$ cat config.mk
export PLATFORM = asap7
export DESIGN_NAME = ps2_receiver
export DESIGN_NICKNAME = d
export VERILOG_FILES = /design/src/rtl/ps2_pkg.sv /design/src/rtl/ps2_filter.sv /design/src/rtl/ps2_receiver.sv
export SDC_FILE = /design/constraint.sdc
export NUM_CORES = 1
export LEC_CHECK = 0
export ABC_AREA = 1
export BUFFER_PORTS_ARGS = -buffer_cell BUFx2_ASAP7_75t_R
export CELL_PAD_IN_SITES_DETAIL_PLACEMENT = 0
export CELL_PAD_IN_SITES_GLOBAL_PLACEMENT = 1
export CORE_MARGIN = 1
export CORE_UTILIZATION = 51
export CORNER = TC
export CTS_CLUSTER_SIZE = 16
export DETAILED_ROUTE_END_ITERATION = 8
export PLACE_DENSITY_LB_ADDON = 0.1
export SYNTH_ARGS = -nofsm -noshare
export SYNTH_HDL_FRONTEND = slang
export SYNTH_SLANG_ARGS = --single-unit
$ cat constraint.sdc
# times in ps, capacitances in fF
create_clock -name CLK_25MHZ -period 690 [get_ports CLK_25MHZ]
set_clock_uncertainty 20 [all_clocks]
set_input_delay 69 -clock CLK_25MHZ [delete_from_list [all_inputs] [get_ports CLK_25MHZ]]
set_output_delay 69 -clock CLK_25MHZ [all_outputs]
set_load 3 [all_outputs]
$ cat src/rtl/ps2_pkg.sv
// Shared definitions for the PS/2 keyboard receiver: frame FSM states,
// scan-code prefix constants and the odd-parity helper.
package ps2_pkg;

  typedef enum logic [1:0] {
    ST_IDLE   = 2'd0,
    ST_DATA   = 2'd1,
    ST_PARITY = 2'd2,
    ST_STOP   = 2'd3
  } ps2_state_e;

  localparam logic [7:0] PREFIX_EXT = 8'hE0;
  localparam logic [7:0] PREFIX_REL = 8'hF0;

  // PS/2 uses odd parity: data bits plus parity bit hold an odd number of ones.
  function automatic logic odd_parity_ok(input logic [7:0] data, input logic par);
    return ^{data, par};
  endfunction

endpackage

$ cat src/rtl/ps2_filter.sv
// Two-flop synchronizer followed by a glitch filter for one PS/2 line.
// The output only follows the input after FILTER_LEN consecutive differing samples.
module ps2_filter #(
  parameter int FILTER_LEN = 8
) (
  input  logic clk_i,
  input  logic rst_n_i,
  input  logic raw_i,
  output logic filt_o
);

  localparam int CNT_W = $clog2(FILTER_LEN + 1);
  localparam logic [CNT_W-1:0] CNT_LAST = CNT_W'(FILTER_LEN - 1);

  logic             sync1_q;
  logic             sync2_q;
  logic             filt_q;
  logic             filt_d;
  logic [CNT_W-1:0] cnt_q;
  logic [CNT_W-1:0] cnt_d;

  // Count samples that disagree with the filtered level; any agreeing sample restarts the count.
  always_comb begin
    filt_d = filt_q;
    cnt_d  = '0;
    if (sync2_q != filt_q) begin
      if (cnt_q == CNT_LAST) begin
        filt_d = sync2_q;
        cnt_d  = '0;
      end else begin
        cnt_d = cnt_q + 1'b1;
      end
    end else begin
      cnt_d = '0;
    end
  end

  // Synchronizer and filter state; reset to the idle-high bus level.
  always_ff @(posedge clk_i) begin
    if (!rst_n_i) begin
      sync1_q <= 1'b1;
      sync2_q <= 1'b1;
      filt_q  <= 1'b1;
      cnt_q   <= '0;
    end else begin
      sync1_q <= raw_i;
      sync2_q <= sync1_q;
      filt_q  <= filt_d;
      cnt_q   <= cnt_d;
    end
  end

  assign filt_o = filt_q;

endmodule

$ cat src/rtl/ps2_receiver.sv
// PS/2 keyboard receiver: filters the raw lines, deframes 11-bit frames,
// checks parity/stop/timeout and decodes E0/F0 prefixes into key events.
module ps2_receiver
  import ps2_pkg::*;
#(
  parameter int FILTER_LEN     = 8,
  parameter int TIMEOUT_CYCLES = 5000
) (
  input  logic       CLK_25MHZ,
  input  logic       RESET_N,
  input  logic       PS2_CLK,
  input  logic       PS2_DATA,
  output logic [7:0] SCAN_CODE,
  output logic       SCAN_VALID,
  output logic [7:0] KEY_CODE,
  output logic       KEY_EXT,
  output logic       KEY_RELEASE,
  output logic       KEY_VALID,
  output logic       PARITY_ERR,
  output logic       FRAME_ERR,
  output logic       BUSY
);

  localparam int TO_W = $clog2(TIMEOUT_CYCLES + 1);
  localparam logic [TO_W-1:0] TO_LAST = TO_W'(TIMEOUT_CYCLES - 1);

  logic            ps2_clk_f_s;
  logic            ps2_data_f_s;
  logic            fall_s;
  logic            clk_prev_q;
  ps2_state_e      state_q;
  logic [2:0]      bit_cnt_q;
  logic [7:0]      shift_q;
  logic            parity_q;
  logic [TO_W-1:0] to_q;
  logic            busy_q;
  logic [7:0]      scan_code_q;
  logic            scan_valid_q;
  logic            parity_err_q;
  logic            frame_err_q;
  logic [7:0]      key_code_q;
  logic            key_ext_q;
  logic            key_rel_q;
  logic            key_valid_q;
  logic            pend_ext_q;
  logic            pend_rel_q;

  ps2_filter #(.FILTER_LEN(FILTER_LEN)) u_clk_filter (
    .clk_i   (CLK_25MHZ),
    .rst_n_i (RESET_N),
    .raw_i   (PS2_CLK),
    .filt_o  (ps2_clk_f_s)
  );

  ps2_filter #(.FILTER_LEN(FILTER_LEN)) u_data_filter (
    .clk_i   (CLK_25MHZ),
    .rst_n_i (RESET_N),
    .raw_i   (PS2_DATA),
    .filt_o  (ps2_data_f_s)
  );

  assign fall_s = clk_prev_q & ~ps2_clk_f_s;

  // Previous filtered clock level for falling-edge detection.
  always_ff @(posedge CLK_25MHZ) begin
    if (!RESET_N) begin
      clk_prev_q <= 1'b1;
    end else begin
      clk_prev_q <= ps2_clk_f_s;
    end
  end

  // Frame FSM with inter-edge timeout; a timeout overrides whatever the state would do.
  always_ff @(posedge CLK_25MHZ) begin
    if (!RESET_N) begin
      state_q      <= ST_IDLE;
      bit_cnt_q    <= 3'd0;
      shift_q      <= 8'h00;
      parity_q     <= 1'b0;
      to_q         <= '0;
      busy_q       <= 1'b0;
      scan_code_q  <= 8'h00;
      scan_valid_q <= 1'b0;
      parity_err_q <= 1'b0;
      frame_err_q  <= 1'b0;
    end else begin
      scan_valid_q <= 1'b0;
      parity_err_q <= 1'b0;
      frame_err_q  <= 1'b0;

      if (state_q == ST_IDLE || fall_s) begin
        to_q <= '0;
      end else begin
        to_q <= to_q + 1'b1;
      end

      case (state_q)
        ST_IDLE: begin
          if (fall_s && !ps2_data_f_s) begin
            state_q   <= ST_DATA;
            bit_cnt_q <= 3'd0;
            busy_q    <= 1'b1;
          end
        end
        ST_DATA: begin
          if (fall_s) begin
            shift_q   <= {ps2_data_f_s, shift_q[7:1]};
            bit_cnt_q <= bit_cnt_q + 3'd1;
            if (bit_cnt_q == 3'd7) begin
              state_q <= ST_PARITY;
            end
          end
        end
        ST_PARITY: begin
          if (fall_s) begin
            parity_q <= ps2_data_f_s;
            state_q  <= ST_STOP;
          end
        end
        ST_STOP: begin
          if (fall_s) begin
            if (ps2_data_f_s && odd_parity_ok(shift_q, parity_q)) begin
              scan_code_q  <= shift_q;
              scan_valid_q <= 1'b1;
            end else if (!ps2_data_f_s) begin
              frame_err_q <= 1'b1;
            end else begin
              parity_err_q <= 1'b1;
            end
            state_q <= ST_IDLE;
            busy_q  <= 1'b0;
          end
        end
        default: begin
          state_q <= ST_IDLE;
          busy_q  <= 1'b0;
        end
      endcase

      if (state_q != ST_IDLE && !fall_s && to_q == TO_LAST) begin
        state_q     <= ST_IDLE;
        busy_q      <= 1'b0;
        frame_err_q <= 1'b1;
      end
    end
  end

  // Prefix decoder: E0/F0 arm pending flags, any other code emits a key event.
  always_ff @(posedge CLK_25MHZ) begin
    if (!RESET_N) begin
      key_code_q  <= 8'h00;
      key_ext_q   <= 1'b0;
      key_rel_q   <= 1'b0;
      key_valid_q <= 1'b0;
      pend_ext_q  <= 1'b0;
      pend_rel_q  <= 1'b0;
    end else begin
      key_valid_q <= 1'b0;
      if (parity_err_q || frame_err_q) begin
        pend_ext_q <= 1'b0;
        pend_rel_q <= 1'b0;
      end else if (scan_valid_q) begin
        case (scan_code_q)
          PREFIX_EXT: pend_ext_q <= 1'b1;
          PREFIX_REL: pend_rel_q <= 1'b1;
          default: begin
            key_code_q  <= scan_code_q;
            key_ext_q   <= pend_ext_q;
            key_rel_q   <= pend_rel_q;
            key_valid_q <= 1'b1;
            pend_ext_q  <= 1'b0;
            pend_rel_q  <= 1'b0;
          end
        endcase
      end else begin
        pend_ext_q <= pend_ext_q;
        pend_rel_q <= pend_rel_q;
      end
    end
  end

  assign SCAN_CODE   = scan_code_q;
  assign SCAN_VALID  = scan_valid_q;
  assign KEY_CODE    = key_code_q;
  assign KEY_EXT     = key_ext_q;
  assign KEY_RELEASE = key_rel_q;
  assign KEY_VALID   = key_valid_q;
  assign PARITY_ERR  = parity_err_q;
  assign FRAME_ERR   = frame_err_q;
  assign BUSY        = busy_q;

endmodule

# [Word-level counts from Yosys, hierarchy flattened]
# Cells that the tools add are included.
[word_totals] regBits=67 input_bits=4 word_cells=112
[classes] reduce_logical=33 bitwise_logic=12 addsub=4 muxes=22 n_eq_ne=16
[op_table] op="equality test 8 bit (second input constant)" n=2
[op_table] op="AND reduction 3 bit" n=5
[op_table] op="adder 13 x 1 -> 13 bit (second input constant)" n=1
[op_table] op="equality test 13 bit (second input constant)" n=1
[op_table] op="AND reduction 2 bit" n=6
[op_table] op="NOT 1 bit" n=11
[op_table] op="2-to-1 mux 1 bit" n=10
[op_table] op="2-to-1 mux 2 bit" n=5
[op_table] op="OR reduction 3 bit" n=3
[op_table] op="XOR reduction 9 bit" n=1
[op_table] op="adder 4 x 1 -> 4 bit (second input constant)" n=2
[op_table] op="equality test 4 x 3 -> 1 bit (second input constant)" n=2
[op_table] op="inequality test 2 bit (second input constant)" n=4
[op_table] op="one-hot mux 2 bit (4 select lines)" n=1
[op_table] op="OR reduction 2 bit" n=4
[op_table] op="2-to-1 mux 3 bit" n=2
[op_table] op="one-hot mux 1 bit (2 select lines)" n=3
[op_table] op="one-hot mux 3 bit (2 select lines)" n=1
[op_table] op="nonzero test 2 bit" n=3
[op_table] op="AND reduction 5 bit" n=1
[op_table] op="equality test 2 bit (second input constant)" n=2
[op_table] op="logical AND 1 bit" n=4
[op_table] op="OR reduction 4 bit" n=1
[op_table] op="adder 3 x 1 -> 3 bit (second input constant)" n=1
[op_table] op="8 further kinds" n=11

# [Longest topological paths before layout]
# Gate-level depths: netlist of the first run.
[depth] ltp_word=6 ltp_mapped=8

# [Hierarchy]
# From an unflattened synthesis of the first run, not the netlist that was laid out.
[hier_totals] hier_cells=354 area_unflattened_um2=46.044
[by_module_without_submodules] mod="ps2_receiver" cells_per_inst=296 area_per_inst_um2=37.354 seq_area_each_um2=15.455 n_inst=1
[by_module_without_submodules] mod="ps2_filter" cells_per_inst=29 area_per_inst_um2=4.345 seq_area_each_um2=2.041 n_inst=2

# [Worst setup path after synthesis of the first run]
# Ideal clock, no wire load.
[synth_timing] kind="register -> register" start="register parity_q" end="register scan_code_q[0], in the netlist SCAN_CODE[0]" setup_time_ps=20.4 t_arrival_ps=244.4 period_less_slack_ps=284.8 path_stages_with_launch=9 slack_ps=405.2 t_required_ps=649.6 cell_sequence="DFFHQNx1 XOR2x1 NOR2x1 OAI21x1 AOI21x1 OAI21x1 BUFx6f OAI21x1 NOR2x2"
[synth_via] elab_chain_cells=3
[synth_rtl] item="start, declared" line_no="ps2_receiver.sv:34" rtl="logic parity_q;"
[synth_rtl] item="start signal, assigned" line_no="ps2_receiver.sv:116" rtl="parity_q <= ps2_data_f_s;"
[synth_rtl] item="XOR reduction 9 bit" line_no="ps2_pkg.sv:17" rtl="return ^{data, par};"
[synth_rtl] item="logical AND 1 bit" line_no="ps2_receiver.sv:122" rtl="if (ps2_data_f_s && odd_parity_ok(shift_q, parity_q)) begin"
[synth_rtl] item="AND reduction 3 bit (no line)"
[synth_rtl] item="end signal, assigned" line_no="ps2_receiver.sv:123" rtl="scan_code_q <= shift_q;"
[synth_rtl] item="end, declared" line_no="ps2_receiver.sv:37" rtl="logic [7:0] scan_code_q;"
# No other way between the ends.
# A chain may end at the register's enable or synchronous reset.

# [Final worst setup path of the first run]
[layout_timing] start="input port RESET_N" end="register to_q[11]"
[layout_via] elab_chain_cells=2
[layout_rtl] item="start, declared" line_no="ps2_receiver.sv:10" rtl="input logic RESET_N,"
[layout_rtl] item="NOT 1 bit (no line)"
[layout_rtl] item="OR reduction 2 bit (no line)"
[layout_rtl] item="end signal, assigned" line_no="ps2_receiver.sv:94" rtl="to_q <= to_q + 1'b1;"
[layout_rtl] item="end, declared" line_no="ps2_receiver.sv:35" rtl="logic [TO_W-1:0] to_q;"
# No other way between the ends.

==> results of run 1 <==
per-layer routing:
layer,part of all wire,wire [um]
M3,0.43,276
M5,0.038,24
M7,0,0
M2,0.46,296
M6,0,0
M4,0.063,40
power groups by stage:
stage                     clock network, mW  logic (mW)  registers (mW)
final                                0.0788     0.00525           0.114
after global routing                 0.0837     0.00551           0.114
after CTS                            0.0804     0.00509           0.114
after detailed placement                  0     0.00509           0.120
after global placement                    0     0.00506           0.120
after floorplan                           0     0.00455           0.120
flip-flops by register name, indices dropped and copies added (netlist names), 2 cells and up:
register and cells:
bit_cnt_q 3, u_clk_filter.cnt_q 4, KEY_CODE 8, SCAN_CODE 8, u_data_filter.cnt_q 4, to_q 13
shift_q 8, state_q 2
Yosys cell counts (3+ instances only):
master     n
DFFHQNx1  67
INVx1     64
OA21x2    38
NAND2x1   29
NOR2x1    27
AND3x1    23
AND2x2    13
OAI21x1   13
AO21x1    11
XOR2x2     9
NOR2x2     8
OR3x1      8
AOI21x1    7
BUFx2      5
OR4x1      3
XNOR2x2    3
cells by family after synthesis:
family	Yosys count	share of synthesized area
buf+inv	72	0.0772
compound gates	74	0.178
xor+xnor	14	0.0508
flops	67	0.437
simple gates	121	0.258
final cells by class:
type	count	area (um^2)	share of cell area
multi-input cells	209	21.8	0.437
flip-flops and latches	67	19.5	0.392
inverters	65	2.86	0.0574
repair buffers	28	2.04	0.0410
well taps	68	1.98	0.0398
clock buffers	14	1.47	0.0296
clock inverters	2	0.175	0.00351
worst max-delay path, cell delays in order:
cell and delay [ps]:
BUFx2 72, INVx1 81, NOR2x1 59, INVx1 33, AO21x1 30, AOI21x1 12
worst min-delay path by stage:
stage	cells after the start	slack (ps)	to
after floorplan	1	26	u_clk_filter.sync2_q$_SDFF_PN1_
after global placement	1	26	u_clk_filter.sync2_q$_SDFF_PN1_
after detailed placement	1	26	u_clk_filter.sync2_q$_SDFF_PN1_
after CTS	2	2	u_data_filter.sync1_q$_SDFF_PN1_
after global routing	3	15	u_data_filter.sync1_q$_SDFF_PN1_
final	3	21	u_data_filter.sync1_q$_SDFF_PN1_
==> results.sh, run 1 <==
export IMPL_first_pass_iters=3
export IMPL_leakage_nw=47.0
export IMPL_critPathKind="in -> reg"
export IMPL_rows=34
export IMPL_drive_gt1_frac=0.319
export IMPL_place_inst=435
export IMPL_die_w_um=11.4
export IMPL_overflow=0
export IMPL_post_route_util=0.584
export IMPL_vias=2632
export IMPL_grt_usage=0.0666
export IMPL_p_seq_frac=0.577
export IMPL_wl_um=638
export IMPL_hpwl_um=472
export IMPL_postCtsSetupRepairBufs=0
export IMPL_endpoint_kind="register"
export IMPL_antenna_cells=0
export IMPL_grt_pass1_wl_um=1090
export IMPL_numClockSinks=67
export IMPL_period_share=0.495
export IMPL_r2r_end="SCAN_CODE[4]$_SDFFE_PN0P_"
export IMPL_layout_common_cells="67 x DFFHQNx1, 64 x INVx1, 39 x BUFx2"
export IMPL_hold_class="in -> reg"
export IMPL_setup_slack_ps=348
export IMPL_hold_viol=0
export IMPL_syn_nets=352
export IMPL_m2_usage=0.169
export IMPL_rsz0062_at_grt="no"
export IMPL_pwr_share_comb=0.026
export IMPL_async_reset_ff_frac=0
export IMPL_p_sw_frac=0.227
export IMPL_initial_core_util=0.525
export IMPL_startpoint="RESET_N"
export IMPL_fillerInstances=488
export IMPL_cts_buffers=9
export IMPL_synth_avg_cell_area_um2=0.129
export IMPL_grt_max_degree=41
export IMPL_pin_count=27
export IMPL_crit_path_start_kind="input pin"
export IMPL_synth_cell_type_count=30
export IMPL_power_density_nw_per_um2=3980
export IMPL_grt_pass1_vias=2503
export IMPL_stdcell_count=453
export IMPL_io_buffers=26
export IMPL_die_h_um=11.4
export IMPL_clockPowerShare=0.397
export IMPL_ctsResizeCount=0
export IMPL_htreeDepth=3
export IMPL_p_int_mw=0.153
export IMPL_maxCapViolCount=0
export IMPL_yosysTopAreaCell="DFFHQNx1"
export IMPL_setup_tns_ps=0
export IMPL_syn_inst=348
export IMPL_place_worst_setup_slack_ps=277
export IMPL_grt_use_m4=0.0188
export IMPL_post_dp_cell_area_um2=48.0
export IMPL_drt_iter0_drc=104
export IMPL_synth_seq_cells=67
export IMPL_die_area_um2=129
export IMPL_mostFrequentLayoutCell="DFFHQNx1"
export IMPL_reg2reg_slack_ps=362
export IMPL_ant_nets=0
export IMPL_detail_route_vias_per_cell=5.81
export IMPL_timing_rr_start="u_clk_filter.filt_o$_SDFFE_PN1P_"
export IMPL_period_needed_ps=342
export IMPL_synth_top_area_share=0.437
export IMPL_areaGrowthSynthToFinish_pct=11.3
export IMPL_clkLatencyLatePin_ps=63
export IMPL_critPathArrivalTime_ps=370
export IMPL_path_max_fanout=40
export IMPL_synth_main_ff_cell="DFFHQNx1"
export IMPL_finalSetupViolations=0
export IMPL_outcome="completed"
export IMPL_post_route_cell_area_um2=49.8
export IMPL_hold_buffers=0
export IMPL_ff2ff_path_depth=6
export IMPL_fin_nets=384
export IMPL_yosys_warnings=1
export IMPL_clkTransAtPathRegs_ps=36
export IMPL_coreArea_um2=85.3
export IMPL_worstHoldStart="PS2_DATA"
export IMPL_worstMarginPinSlew_ps=184
export IMPL_timing_hold_ws_ps=20.7
export IMPL_cts_root_buf="BUFx2"
export IMPL_wl_per_cell_um=1.41
export IMPL_critical_path_required_ps=719
export IMPL_switchingPower_mw=0.0451
export IMPL_cts_tree="done"
export IMPL_gp_congestion=0.517
export IMPL_netlist_top_cells_area="DFFHQNx1 44%, OA21x2 8.7%, INVx1 6.3%"
export IMPL_clockBufferDepth=2
export IMPL_finalPower_mw=0.198
export IMPL_crit_path_end="to_q[11]$_SDFF_PP0_"
export IMPL_finalMaxSlewViolations=0
export IMPL_top_usage_layer="M2"
export IMPL_maxSlewHeadroom=0.426
export IMPL_ir_worst_vdd_uv=1380
export IMPL_max_freq_ghz=2.93
export IMPL_syn_area_um2=44.7
export IMPL_ys_seq_area_frac=0.437
export IMPL_grtUsagem3=0.111
export IMPL_drc=0
Note: power is estimated with default switching activity, not from simulation.
==> run 2, diff against run 1 <==
- CORE_UTILIZATION: 51 -> 43
- clock period: 690 -> 300 ps (I/O delays scaled with it)
==> run 2 against run 1 <==
Net effect:
- global-route usage shrank 0.84 points
- total power grew 140%
- sequential cell count is the same
- worst hold slack lost 5.6 ps
- cell area grew 3.8%
- via count grew 3.0%
- first-iteration DRC count shrank 56%
- sequential share of layout area shrank 1.4 points
- combinational power grew to 2.7 times the previous value
- sequential power grew 130%
- clock power grew 140%
- critical path depth grew 2
==> results.sh, run 2 (synthesis results as in run 1) <==
export IMPL_outcome="completed"
export IMPL_ctsResizeCount=0
export IMPL_period_needed_ps=286
export IMPL_clockPowerShare=0.405
export IMPL_p_int_mw=0.364
export IMPL_place_worst_setup_slack_ps=15.8
export IMPL_areaGrowthSynthToFinish_pct=15.6
export IMPL_critPathKind="reg -> reg"
export IMPL_fillerInstances=558
export IMPL_cts_root_buf="BUFx2"
export IMPL_pwr_share_comb=0.031
export IMPL_die_w_um=12.2
export IMPL_cts_tree="done"
export IMPL_path_max_fanout=16
export IMPL_die_area_um2=149
export IMPL_finalMaxSlewViolations=0
export IMPL_grt_max_degree=37
export IMPL_hold_viol=0
export IMPL_setup_tns_ps=0
export IMPL_first_pass_iters=2
export IMPL_grt_pass1_wl_um=1130
export IMPL_clkLatencyLatePin_ps=64
export IMPL_routedLengthm2_um=286
export IMPL_hpwl_um=489
export IMPL_io_buffers=26
export IMPL_period_share=0.953
export IMPL_overflow=0
export IMPL_rows=37
export IMPL_initial_core_util=0.441
export IMPL_timing_hold_ws_ps=15.1
export IMPL_wl_per_cell_um=1.36
export IMPL_htreeDepth=3
export IMPL_leakage_nw=50.2
export IMPL_power_density_nw_per_um2=9020
export IMPL_vias=2710
export IMPL_drc=0
export IMPL_clockBufferDepth=2
export IMPL_coreArea_um2=101
export IMPL_ant_nets=0
export IMPL_fin_nets=402
export IMPL_grt_usage=0.0582
export IMPL_setup_slack_ps=14.0
export IMPL_p_sw_frac=0.220
export IMPL_die_h_um=12.2
export IMPL_max_freq_ghz=3.50
export IMPL_finalSetupViolations=0
export IMPL_endpoint_kind="register"
export IMPL_wl_m3_um=305
export IMPL_antenna_cells=0
export IMPL_critical_path_required_ps=329
export IMPL_gp_congestion=0.510
export IMPL_pin_count=27
export IMPL_worstMarginPinSlew_ps=69.3
export IMPL_drive_gt1_frac=0.350
export IMPL_layout_common_cells="67 x DFFHQNx1, 64 x INVx1, 46 x BUFx2"
export IMPL_switchingPower_mw=0.103
export IMPL_numClockSinks=67
export IMPL_detail_route_vias_per_cell=5.68
export IMPL_wl_um=647
export IMPL_post_dp_cell_area_um2=49.3
export IMPL_ir_worst_vdd_uv=2970
export IMPL_critPathArrivalTime_ps=315
export IMPL_drt_iter0_drc=46
export IMPL_clkTransAtPathRegs_ps=34
export IMPL_largest_reg_flops=13
export IMPL_post_route_cell_area_um2=51.7
export IMPL_regMostFlops="to_q"
export IMPL_mostFrequentLayoutCell="DFFHQNx1"
export IMPL_maxCapViolCount=0
export IMPL_hold_class="in -> reg"
export IMPL_grt_pass1_vias=2639
export IMPL_maxSlewHeadroom=0.783
export IMPL_wl_m4_um=40
export IMPL_crit_path_start_kind="register"
export IMPL_rsz0062_at_grt="no"
export IMPL_cts_buffers=9
export IMPL_p_seq_frac=0.564
-- run 2: cell types whose count changed in the layout (fill, tap and decap cells not counted) --
cell	previous run	this run
BUFx6f	0	3
BUFx3	0	7
BUFx2	39	46
BUFx10	0	1
INVx5	1	0
INVx3	1	2
-- run 2: through the flow --
stage | util | power (mW) | std cells
6_report | 0.510 | 0.467 | 477
3_3_place_gp | 0.486 | 0.288 | 451
2_1_floorplan | - | 0.286 | 348
3_5_place_dp | 0.486 | 0.288 | 451
5_1_grt | 0.510 | 0.480 | 477
4_1_cts | 0.510 | 0.470 | 477
-- run 2: repair_timing --
item	4_1_cts	5_1_grt
hold buffers	10	0
setup endpoints to repair	0	0
setup buffers	0	0
hold endpoints to repair	9	0
-- run 2: final timing paths --
kind	to	start	slack (ps)	depth (start not counted)
max reg2reg	SCAN_CODE[2]$_SDFFE_PN0P_	shift_q[0]$_SDFFE_PN0P_	14	8
min	u_data_filter.sync1_q$_SDFF_PN1_	PS2_DATA	15	5
max	SCAN_CODE[2]$_SDFFE_PN0P_	shift_q[0]$_SDFFE_PN0P_	14	8
min reg2reg	u_clk_filter.sync2_q$_SDFF_PN1_	u_clk_filter.sync1_q$_SDFF_PN1_	26	1
-- run 2: area by class of cell --
cell class | count | area (um^2) | share of cell area
Timing Repair Buffer | 46 | 3.67 | 0.0710
Clock buffer | 14 | 1.60 | 0.0310
Inverter | 65 | 2.86 | 0.0552
Sequential cell | 67 | 19.5 | 0.378
Tap cell | 74 | 2.16 | 0.0417
Multi-Input combinational cell | 209 | 21.8 | 0.421
Clock inverter | 2 | 0.146 | 0.00282
-- run 2: power groups by stage --
stage	Clock, mW	Combinational (mW)	Sequential, mW
4_1_cts	0.193	0.0145	0.263
3_3_place_gp	0	0.0124	0.275
5_1_grt	0.201	0.0152	0.263
2_1_floorplan	0	0.0104	0.275
6_report	0.189	0.0143	0.263
3_5_place_dp	0	0.0124	0.275
-- run 2: worst max-delay path, stage by stage, from the launching register on --
cell and delay (ps):
DFFHQNx1 79, XNOR2x2 46, NAND2x1 15, NAND3x1 13
AOI21x1 19, OAI21x1 14, BUFx6f 28, AND2x2 27
NOR2x2 10
-- run 2: per-layer routing --
layer  vias up  global-route usage  part of all wire
M1        1196                   -                 -
M2        1429               0.129              0.44
M3          71               0.112              0.47
M4          14              0.0238             0.062
M5           0              0.0207             0.023
M6           0                   0                 0
M7           -                   0                 0
==> run 3, diff against run 2 <==
- ABC_AREA: 1 -> default
- CORE_MARGIN: 1 -> 1.5
==> run 3 against run 2 <==
Net effect:
- the flow now finishes with violations (setup timing)
- non-clock buffer count grew 7
- sequential cell count stayed put
- largest power group unchanged
- sequential share of layout area grew 3.2 points
==> results.sh, run 3 <==
export IMPL_outcome="finished with violations"
export IMPL_failed_checks="setup timing"
export IMPL_synth_avg_cell_area_um2=0.134
export IMPL_drc=0
export IMPL_syn_inst=302
export IMPL_async_reset_ff_frac=0
export IMPL_ys_seq_area_frac=0.483
export IMPL_ir_worst_vdd_uv=2950
export IMPL_hpwl_um=477
export IMPL_maxCapViolCount=0
export IMPL_drt_iter0_drc=60
export IMPL_io_buffers=26
export IMPL_synth_most_common_cell="DFFHQNx1"
export IMPL_fin_nets=357
export IMPL_power_density_nw_per_um2=9800
export IMPL_p_sw_frac=0.229
export IMPL_synth_cell_type_count=22
export IMPL_largest_reg_flops=13
export IMPL_netlist_top_cells_area="DFFHQNx1 48%, OA211x2 8.1%, AND3x1 5.4%"
export IMPL_switchingPower_mw=0.107
export IMPL_synth_seq_cells=67
export IMPL_die_h_um=12.7
export IMPL_finalPower_mw=0.468
export IMPL_wl_per_cell_um=1.55
export IMPL_clockPowerShare=0.420
export IMPL_layout_common_cells="67 x DFFHQNx1, 45 x INVx1, 42 x BUFx2"
export IMPL_pwr_share_comb=0.017
export IMPL_critical_path_required_ps=338
export IMPL_critical_path_cell_chain="OR4x1 -> OR4x1 -> OR4x1 -> OR3x1 -> XOR2x2 -> AND2x4"
export IMPL_synth_main_ff_cell="DFFHQNx1"
export IMPL_yosys_warnings=1
export IMPL_clkLatencyLatePin_ps=64
export IMPL_maxSlewHeadroom=0.697
export IMPL_rsz0062_at_grt="yes"
export IMPL_wl_um=662
export IMPL_period_share=1.02
export IMPL_max_freq_ghz=3.26
export IMPL_synth_common_cells="67 x DFFHQNx1, 45 x INVx1, 28 x OA211x2"
export IMPL_critPathKind="reg -> reg"
export IMPL_pin_count=27
export IMPL_antenna_cells=0
export IMPL_grt_usage=0.0516
export IMPL_first_pass_iters=3
export IMPL_crit_path_start_kind="register"
export IMPL_drive_gt1_frac=0.366
export IMPL_detail_route_vias_per_cell=6.07
export IMPL_path_buf_inv=0
export IMPL_initial_core_util=0.443
export IMPL_coreArea_um2=91.3
export IMPL_ant_nets=0
export IMPL_numClockSinks=67
export IMPL_clockBufferDepth=2
export IMPL_syn_area_um2=40.5
export IMPL_mostFrequentLayoutCell="DFFHQNx1"
export IMPL_gp_congestion=0.520
export IMPL_p_seq_frac=0.563
export IMPL_crit_family="simple AND/OR/NAND/NOR gates"
export IMPL_overflow=0
export IMPL_rows=35
export IMPL_regMostFlops="to_q"
export IMPL_crit_slowest_cell="DFFHQNx1"
export IMPL_clkTransAtPathRegs_ps=38
export IMPL_syn_nets=306
export IMPL_synth_top_area_share=0.483
export IMPL_p_int_mw=0.361
export IMPL_vias=2596
export IMPL_period_needed_ps=307
export IMPL_post_route_util=0.523
export IMPL_critPathArrivalTime_ps=345
export IMPL_worst_path_most_repeated_cell="OR4x1"
export IMPL_grt_pass1_vias=2462
export IMPL_areaGrowthSynthToFinish_pct=17.9
export IMPL_grt_max_degree=46
export IMPL_hold_viol=0
export IMPL_cts_tree="done"
export IMPL_worstMarginPinSlew_ps=97.1
export IMPL_leakage_nw=48.8
export IMPL_finalSetupViolations=5
export IMPL_crit_path_max_incr_delay_ps=61
export IMPL_die_area_um2=161
export IMPL_finalMaxSlewViolations=0
export IMPL_htreeDepth=3
export IMPL_hold_class="in -> reg"
export IMPL_cts_buffers=9
export IMPL_yosysTopAreaCell="DFFHQNx1"
export IMPL_endpoint_kind="register"
export IMPL_path_max_fanout=3
export IMPL_grt_pass1_wl_um=1110
export IMPL_die_w_um=12.7
export IMPL_setup_slack_ps=-6.87
export IMPL_cts_root_buf="BUFx2"
==> run 3: cell types whose count changed after synthesis, moves of 5 or more <==
cell,previous run,this run
NAND2x1,29,21
INVx1,64,45
NOR2x2,8,0
AO21x1,11,22
OR3x1,8,21
OA21x2,38,3
OA211x2,2,28
AOI21x1,7,2
NOR2x1,27,5
BUFx2,5,13
==> run 3: tightest hold or removal path, cell delays in order <==
cell,delay [ps]
BUFx2,15
BUFx2,18
INVx1,29
AOI21x1,17
==> run 3: layout make-up <==
class / instances / area (um^2)
repair buffers: 53 / 4.27
well taps: 70 / 2.04
clock buffers: 13 / 1.53
fillers: 508 / 43.6
flip-flops and latches: 67 / 19.5
multi-input cells: 177 / 18.1
clock inverters: 3 / 0.292
inverters: 45 / 1.97
==> run 3: stage by stage <==
stage | cells | hold WS, ps | instance area (um^2) | setup TNS (ps) | setup WS [ps]
4_1_cts | 428 | 5.71 | 47.6 | -7.10 | -7.00
2_1_floorplan | 302 | 20.1 | 40.5 | -64.2 | -41.2
5_1_grt | 428 | 4.25 | 47.7 | -64.9 | -15.6
6_report | 428 | 7.24 | 47.7 | -16.8 | -6.87
3_3_place_gp | 403 | 26.3 | 45.1 | -5.22 | -5.22
3_5_place_dp | 403 | 26.6 | 45.1 | -8.35 | -8.35
==> run 3: metal layers <==
metal | up-vias | GRT usage | wire length [um]
M5 | 0 | 0.0150 | 13
M4 | 18 | 0.0214 | 30
M3 | 60 | 0.0956 | 309
M6 | 0 | 0 | 0
M2 | 1401 | 0.121 | 308
M7 | - | 0 | 0
M1 | 1117 | - | -
==> run 3: final timing paths <==
path | startpoint | to | slack (ps) | cells after the start
setup / recovery | to_q[0]$_SDFF_PP0_ | to_q[12]$_SDFF_PP0_ | -7 | 6
hold / removal | RESET_N | FRAME_ERR$_SDFF_PN0_ | 7 | 4
setup reg to reg | to_q[0]$_SDFF_PP0_ | to_q[12]$_SDFF_PP0_ | -7 | 6
hold reg to reg | u_data_filter.sync1_q$_SDFF_PN1_ | u_data_filter.sync2_q$_SDFF_PN1_ | 23 | 1
==> run 3: logic make-up after synthesis <==
| kind of cell | count (synthesis) | synth area share |
|---|---|---|
| flip-flops | 67 | 0.483 |
| buffers and inverters | 58 | 0.0720 |
| AO/OA/AOI/OAI | 65 | 0.172 |
| AND/OR/NAND/NOR | 98 | 0.218 |
| XOR/XNOR | 14 | 0.0555 |
==> run 3: power groups by stage <==
stage,clock network (mW),logic (mW),registers (mW)
6_report,0.197,0.00796,0.263
4_1_cts,0.199,0.00804,0.263
3_5_place_dp,0,0.00654,0.275
2_1_floorplan,0,0.00577,0.275
5_1_grt,0.208,0.00851,0.263
3_3_place_gp,0,0.00660,0.275
==> run 3: timing repair <==
action,in CTS,in global routing
setup endpoints to repair,3,11
hold buffers,7,0
pin swaps,1,4
resized for setup,0,2
gates cloned,0,0
setup buffers,2,1
hold endpoints to repair,7,0
